==> config.mk <==
export PLATFORM = asap7
export DESIGN_NAME = alu_rs
export DESIGN_NICKNAME = d
export VERILOG_FILES = /design/src/rtl/alu_rs.sv
export SDC_FILE = /design/constraint.sdc
export NUM_CORES = 2
export LEC_CHECK = 0
export BUFFER_PORTS_ARGS = -buffer_cell BUFx4_ASAP7_75t_R
export CAP_MARGIN = 0
export CORE_UTILIZATION = 48
export CORNER = BC
export DETAILED_ROUTE_END_ITERATION = 12
export PLACE_DENSITY = 0.73
export SETUP_SLACK_MARGIN = 2.0
export SYNTH_ARGS = -nofsm -noshare
export SYNTH_HDL_FRONTEND = slang
export SYNTH_SLANG_ARGS = --single-unit
==> constraint.sdc <==
# times in ps, capacitances in fF
create_clock -name clk -period 600 [get_ports clk]
set_clock_uncertainty 20 [all_clocks]
set_input_delay 90 -clock clk [delete_from_list [all_inputs] [get_ports clk]]
set_output_delay 90 -clock clk [all_outputs]
set_load 2 [all_outputs]
==> src/rtl/alu_rs.sv <==
// rtl/alu_rs.sv - collapsing-queue reservation station for the integer ALU issue port
// Optional checks compiled in with ALU_RS_ASSERT_EN.
module alu_rs #(
  parameter int DEPTH = 8,
  parameter int TAG_W = 6
) (
  input  logic                       clk,
  input  logic                       rst_n,
  input  logic                       flush,
  input  logic                       disp_valid,
  output logic                       disp_ready,
  input  logic [3:0]                 disp_ctrl,
  input  logic                       disp_alusrc,
  input  logic [31:0]                disp_imm,
  input  logic [TAG_W-1:0]           disp_dst_tag,
  input  logic                       disp_src1_rdy,
  input  logic                       disp_src2_rdy,
  input  logic [TAG_W-1:0]           disp_src1_tag,
  input  logic [TAG_W-1:0]           disp_src2_tag,
  input  logic [31:0]                disp_src1_val,
  input  logic [31:0]                disp_src2_val,
  input  logic                       cdb_valid,
  input  logic [TAG_W-1:0]           cdb_tag,
  input  logic [31:0]                cdb_data,
  input  logic                       issue_ready,
  output logic                       issue_valid,
  output logic [31:0]                issue_rs1,
  output logic [31:0]                issue_rs2,
  output logic [31:0]                issue_imm,
  output logic                       issue_alusrc,
  output logic [3:0]                 issue_ctrl,
  output logic [TAG_W-1:0]           issue_dst_tag,
  output logic [$clog2(DEPTH+1)-1:0] occupancy
);

  localparam int OCC_W = $clog2(DEPTH + 1);
  localparam logic [OCC_W-1:0] DEPTH_C = OCC_W'(DEPTH);

  typedef struct packed {
    logic             valid;
    logic [3:0]       ctrl;
    logic             alusrc;
    logic [31:0]      imm;
    logic [TAG_W-1:0] dst;
    logic             s1_rdy;
    logic [TAG_W-1:0] s1_tag;
    logic [31:0]      s1_val;
    logic             s2_rdy;
    logic [TAG_W-1:0] s2_tag;
    logic [31:0]      s2_val;
  } ent_t;

  ent_t             ent_q [DEPTH];
  ent_t             ent_d [DEPTH];
  ent_t             ent_ext [DEPTH+1];
  logic [OCC_W-1:0] occ_q, occ_d;

  ent_t sel_ent;
  ent_t new_ent;
  ent_t shifted;
  logic any_rdy;
  logic fire;
  logic disp_acc;
  int   sel_i;
  int   tail_i;

  function automatic ent_t wake(input ent_t e, input logic cv,
                                input logic [TAG_W-1:0] ct, input logic [31:0] cd);
    ent_t r;
    r = e;
    if (cv && r.valid) begin
      if (!r.s1_rdy && r.s1_tag == ct) begin
        r.s1_rdy = 1'b1;
        r.s1_val = cd;
      end
      if (!r.s2_rdy && r.s2_tag == ct) begin
        r.s2_rdy = 1'b1;
        r.s2_val = cd;
      end
    end
    return r;
  endfunction

  assign disp_ready = (occ_q < DEPTH_C);
  assign occupancy  = occ_q;

  // Oldest ready entry wins; scan from the top so the lowest index is kept.
  always_comb begin
    sel_ent = '0;
    sel_i   = 0;
    any_rdy = 1'b0;
    for (int i = DEPTH - 1; i >= 0; i--) begin
      if (ent_q[i].valid && ent_q[i].s1_rdy && (ent_q[i].s2_rdy || ent_q[i].alusrc)) begin
        sel_ent = ent_q[i];
        sel_i   = i;
        any_rdy = 1'b1;
      end
    end
  end

  always_comb begin
    issue_valid   = any_rdy && !flush;
    issue_rs1     = sel_ent.s1_val;
    issue_rs2     = sel_ent.s2_val;
    issue_imm     = sel_ent.imm;
    issue_alusrc  = sel_ent.alusrc;
    issue_ctrl    = sel_ent.ctrl;
    issue_dst_tag = sel_ent.dst;
  end

  always_comb begin
    fire     = issue_valid && issue_ready;
    disp_acc = disp_valid && disp_ready && !flush;
    tail_i   = int'(occ_q) - (fire ? 1 : 0);

    new_ent        = '0;
    new_ent.valid  = 1'b1;
    new_ent.ctrl   = disp_ctrl;
    new_ent.alusrc = disp_alusrc;
    new_ent.imm    = disp_imm;
    new_ent.dst    = disp_dst_tag;
    new_ent.s1_rdy = disp_src1_rdy;
    new_ent.s1_tag = disp_src1_tag;
    new_ent.s1_val = disp_src1_rdy ? disp_src1_val : 32'd0;
    new_ent.s2_rdy = disp_src2_rdy;
    new_ent.s2_tag = disp_src2_tag;
    new_ent.s2_val = disp_src2_rdy ? disp_src2_val : 32'd0;
    new_ent        = wake(new_ent, cdb_valid, cdb_tag, cdb_data);

    for (int i = 0; i < DEPTH; i++) ent_ext[i] = ent_q[i];
    ent_ext[DEPTH] = '0;

    shifted = '0;
    for (int i = 0; i < DEPTH; i++) begin
      shifted  = (fire && i >= sel_i) ? ent_ext[i+1] : ent_ext[i];
      ent_d[i] = wake(shifted, cdb_valid, cdb_tag, cdb_data);
      if (disp_acc && i == tail_i) ent_d[i] = new_ent;
      if (flush) ent_d[i] = '0;
    end

    occ_d = occ_q - OCC_W'(fire) + OCC_W'(disp_acc);
    if (flush) occ_d = '0;
  end

  always_ff @(posedge clk or negedge rst_n) begin
    if (!rst_n) begin
      occ_q <= '0;
      for (int i = 0; i < DEPTH; i++) ent_q[i] <= '0;
    end else begin
      occ_q <= occ_d;
      for (int i = 0; i < DEPTH; i++) ent_q[i] <= ent_d[i];
    end
  end

`ifdef ALU_RS_ASSERT_EN
  a_occ_max: assert property (@(posedge clk) disable iff (!rst_n) occ_q <= DEPTH_C);
  a_no_overflow_disp: assert property (@(posedge clk) disable iff (!rst_n)
    disp_valid |-> disp_ready);
  a_issue_ready: assert property (@(posedge clk) disable iff (!rst_n)
    issue_valid |-> (sel_ent.valid && sel_ent.s1_rdy && (sel_ent.s2_rdy || sel_ent.alusrc)));
  a_legal_ctrl: assert property (@(posedge clk) disable iff (!rst_n)
    issue_valid |-> (issue_ctrl inside {4'b0000, 4'b0001, 4'b0010, 4'b0011, 4'b0110, 4'b1110}));
  for (genvar g = 0; g < DEPTH; g++) begin : g_contig
    a_contig: assert property (@(posedge clk) disable iff (!rst_n)
      ent_q[g].valid == (g < int'(occ_q)));
  end
`else
`endif

endmodule

# After elaboration in Yosys (flattened, before gate mapping)
# Cells that the tools add are included.
# totals
rom_bits	0
mem_count	0
output_inout_bits	113
latchBits	0
ramBits	0
word_cells	339
regBits	980
# op_classes
shifts	0
reduce_logical	98
eq_ne	25
div_mod_pow	0
n_bitwise	0
n_addsub	3
n_lt_le_gt_ge	9
mux	115
mul	0
# op_table
operator	n
122-bit 2-to-1 mux	24
32-bit 2-to-1 mux	36
121-bit 2-to-1 mux	8
33-bit 2-to-1 mux	9
4-bit by 32-bit >= comparator with 1-bit output (first input constant)	4
6-bit equality test	18
3-bit by 32-bit >= comparator with 1-bit output (first input constant)	2
1-bit logical AND	62
1-bit 2-to-1 mux	36
1-bit by 32-bit >= comparator with 1-bit output (first input constant)	1
2-bit by 32-bit >= comparator with 1-bit output (first input constant)	1
32-bit zero test	1
3-bit nonzero test	8
4-bit by 5-bit equality test with 1-bit output (first input constant)	4
1-bit zero test	19
3-bit by 5-bit equality test with 1-bit output (first input constant)	2
1-bit logical OR	8
2-bit by 5-bit equality test with 1-bit output (first input constant)	1
4-bit by 1-bit subtractor with 5-bit output	1
4-bit by 1-bit adder with 4-bit output	1
4-bit less-than comparator (second input constant)	1
4-bit 2-to-1 mux	1
4-bit by 1-bit subtractor with 4-bit output	1
3-bit 2-to-1 mux	1

# Depth between registers and ports, before layout
# logic_depth
depth_word	20
ltp_mapped	17
ltp_nobuf	10

# Worst setup path after synthesis
# OpenSTA, ideal clock, no wires.
# synth_path
path_type	in2reg
start	input flush
end	register occ_q[2] (netlist: occupancy[2])
setup_time_ps	14.6
path_slack_ps	155.9
path_stages	16
t_arrival_ps	409.5
cell_sequence	BUFx2 INVx1 NAND2x1 AOI21x1 BUFx2 BUFx2 BUFx2 BUFx2 BUFx2 NAND2x1 OA21x2 NOR2x1 FAx1 XNOR2x2 XNOR2x2 AND2x2
# synth_between
elab_chain_len	6
# synth_rtl
element	line_no	text
start: declaration	9	input logic flush,
1-bit zero test	102, 113	
1-bit logical AND	102	issue_valid = any_rdy && !flush;
1-bit logical AND	112	fire = issue_valid && issue_ready;
4-bit by 1-bit subtractor with 4-bit output	141	occ_d = occ_q - OCC_W'(fire) + OCC_W'(disp_acc);
4-bit by 1-bit adder with 4-bit output	141	
4-bit 2-to-1 mux *	142	if (flush) occ_d = '0;
named net occ_d[2]	56	logic [OCC_W-1:0] occ_q, occ_d;
end signal: assignment	147	occ_q <= '0;
end signal: assignment	150	occ_q <= occ_d;
end: declaration	56	
# The timed path passes the listed nets; every way through them passes the cells marked *.
# A chain may end at the register's enable or synchronous reset.

# Final worst setup path
# layout_path
start	register, netlist name ent_ext[282]
end	output issue_rs1[9]
# layout_between
elab_chain_len	9
# layout_rtl
element	line_no	text
1-bit logical OR	93	if (ent_q[i].valid && ent_q[i].s1_rdy && (ent_q[i].s2_rdy || ent_q[i].alusrc)) begin
1-bit logical AND	93	
121-bit 2-to-1 mux (7 in a row)	93	
end: declaration	27	output logic [31:0] issue_rs1,
# No other way between the ends.

==> results.py <==
metrics = {
    "layout": {
        "nets": 8636,
        "final_cell_mix": "DFFASRHQNx1 (980), TIEHIx1 (980), OA211x2 (977)",
        "antenna_cells": 0,
        "area_growth_pct": 7.16,
        "drive_gt1_frac": 0.379,
        "nFillCells": 10700,
        "fin_util": 0.517,
        "final_cells": 8945,
    },
    "die": {
        "core_um2": 2160,
        "start_util": 0.482,
        "rows": 172,
        "die_x_um": 48.6,
        "ios": 278,
        "dieArea_um2": 2360,
        "die_y_um": 48.6,
    },
    "clock_network": {
        "cts_tree": "built",
        "clockRootBuffer": "BUFx16f",
        "clock_sinks": 980,
        "clock_latency_ps": 85,
        "clockBufferDepth": 3,
        "clk_pin_slew_worst_paths_ps": 14,
        "ctsHtreeMaxLevel": 2,
        "cts_buffers": 54,
    },
    "setup_path": {
        "critPathArrivalTime_ps": 463,
        "worstSetupStartpointType": "register",
        "end_kind": "primary output",
        "required_ps": 490,
        "worstPathMaxFanout": 106,
        "reg2regPathDepth": 10,
        "reg2reg_to": "ent_ext[457]$_DFFE_PN0P_",
        "r2r-start": "ent_ext[848]$_DFFE_PN0P_",
        "critPathKind": "reg2out",
        "reg2reg_slack_ps": 66,
    },
    "min_path": {
        "min_path_type": "in2reg",
        "holdPathEnd": "ent_ext[242]$_DFFE_PN0P_",
        "min_path_cells": 2,
        "hold_start": "disp_ctrl[3]",
    },
    "yosys": {
        "yosysWarnings": 1,
        "ys_seq_area_frac": 0.356,
        "async_reset_ff_frac": 1.00,
        "ys_types": 37,
        "synth_area_um2": 1040,
        "avgSynthCellArea_um2": 0.133,
        "synth_flop_cell": "DFFASRHQNx1",
        "ys_ff_latch": 980,
        "netlist_instances": 7814,
    },
    "detailed_routing": {
        "drcViolationCount": 0,
        "vias": 90000,
        "routed_wirelength_um": 33900,
        "drt_iter0_drc": 3213,
        "wl_per_cell_um": 3.79,
        "vias_per_cell": 10.1,
        "drtAntennaViolNets": 0,
        "dr.pass1.iters": 6,
    },
    "placement": {
        "dp.cells": 8804,
        "gp_congestion": 0.620,
        "dp_hpwl_um": 20800,
        "port_buffers": 277,
    },
    "timing": {
        "worst_slew_pin_slew_ps": 371,
        "hold_viol": 0,
        "slew_headroom": -0.160,
        "finalSetupTns_ps": 0,
        "fmax_mhz": 1740,
        "drv_slew": 68,
        "rsz0062_at_grt": "no",
        "fin_crit_ps": 573,
        "fin_crit_sh": 0.955,
        "setup_violations": 0,
    },
    "power": {
        "cellLeakagePower_uw": 0.668,
        "p_per_area_nw_per_um2": 5060,
        "vdd_drop_max_mv": 3.71,
    },
    "global_route": {
        "globalRouteOverflowTotal": 0,
        "grtUsageTotal": 0.164,
        "grt_max_degree": 149,
        "grt_pass1_vias": 76700,
        "grt_first_pass_wirelength_um": 48400,
    },
    "job": {
        "drv_cap": 0,
    },
    "outcome": {
        "violations": "slew limit",
        "status": "finished, violations left",
    },
}
routing by layer:
metal	track usage	up-vias	routed length [um]
M7	0.000512	-	11
M6	0	2	27
M5	0.0368	29	1270
M4	0.0591	1042	6520
M3	0.324	10800	15900
M2	0.386	49200	10200
M1	-	28900	-
cell type report:
class	instances	area (um^2)	area share
Tap cell	431	12.6	0.0112
Clock inverter	21	2.64	0.00236
Multi-Input combinational cell	5700	597	0.534
Sequential cell	980	371	0.333
Tie cell	980	42.9	0.0384
Timing Repair Buffer	527	53.5	0.0479
Inverter	227	9.96	0.00891
Clock buffer	79	27.3	0.0245
registers in the layout (all words and copies together), names as in the netlist:
register / cells
occupancy: 4
ent_ext: 976
how the worst max path moves through the flow:
stage / startpoint / endpoint / slack, ps / cells after the start
2_1_floorplan: flush / occupancy[2]$_DFF_PN0_ / 156 / 16
3_3_place_gp: flush / ent_ext[463]$_DFFE_PN0P_ / 62 / 9
3_5_place_dp: flush / ent_ext[465]$_DFFE_PN0P_ / 57 / 9
4_1_cts: ent_ext[282]$_DFF_PN0_ / issue_rs1[18] / 4 / 10
5_1_grt: ent_ext[282]$_DFF_PN0_ / issue_rs1[18] / 15 / 10
6_report: ent_ext[282]$_DFF_PN0_ / issue_rs1[9] / 27 / 10
Yosys cell counts (3+ instances only):
cell type    instances  area, um^2
NOR2x1              58        5.07
OA211x2            977         114
OR2x2              234        20.5
NOR3x1              25        4.01
AO211x2             11        2.57
AOI21x1            477        55.6
AOI221x1             4       0.816
NAND2x1            432        37.8
OR3x1              831        72.7
OAI21x1            171        19.9
BUFx3               10       0.875
INVx1              227        9.93
AO33x2              64        9.33
XOR2x2               8        1.28
OA33x2               3       0.437
OR4x1               35        3.57
AND4x1              36        3.67
OR5x1               68        7.93
XNOR2x2             53        8.50
BUFx2              896        65.3
AND3x1             226        19.8
AND2x2             583        51.0
NAND3x1              3       0.481
AO22x1             119        15.6
AOI211x1           109        19.1
AO21x1             427        37.4
DFFASRHQNx1        980         371
OA22x2              74        10.8
AO221x1             68        9.91
OAI22x1             32        4.67
AND5x1               6       0.700
OA21x2             562        57.4
power by group:
| part | switching, uW | internal, uW | total [uW] |
|---|---|---|---|
| combinational | 741 | 653 | 1390 |
| sequential | 166 | 1720 | 1890 |
| clock | 979 | 1380 | 2360 |
critical path, stage by stage, from the launching register on:
cell         delay, ps
DFFASRHQNx1         67
AO211x2             34
NAND2x2             10
BUFx6f              36
OA211x2             57
OR3x1               24
OA21x2              17
OA211x2             25
OR3x1               24
OAI21x1              6
BUFx4               26
metrics by stage:
stage	worst slack [ps]	hold WS (ps)	power (uW)	instance area, um^2
after floorplan	156	27.4	3010	1090
after global placement	62.3	29.1	3260	1080
after detailed placement	56.7	29.4	3280	1080
after CTS	4.05	0.480	5600	1120
after global routing	14.8	5.30	5750	1120
final	26.8	11.7	5650	1120
repair_timing:
| item | CTS | global route |
|---|---|---|
| setup buffers | 0 | 2 |
| gates resized for setup | 0 | 0 |
| hold buffers | 36 | 0 |
| setup endpoints to repair | 0 | 28 |
| endpoints found under the hold margin | 50 | 0 |
kinds of logic after synthesis:
group / count (synthesis) / share of synthesized area
other cells: 1 / 0.0000420
fa+ha+maj: 1 / 0.000196
simple gates: 2537 / 0.218
xor+xnor: 61 / 0.00938
compound gates: 3100 / 0.343
flops: 980 / 0.356
buf+inv: 1134 / 0.0731
(Power assumes the default switching activity.)
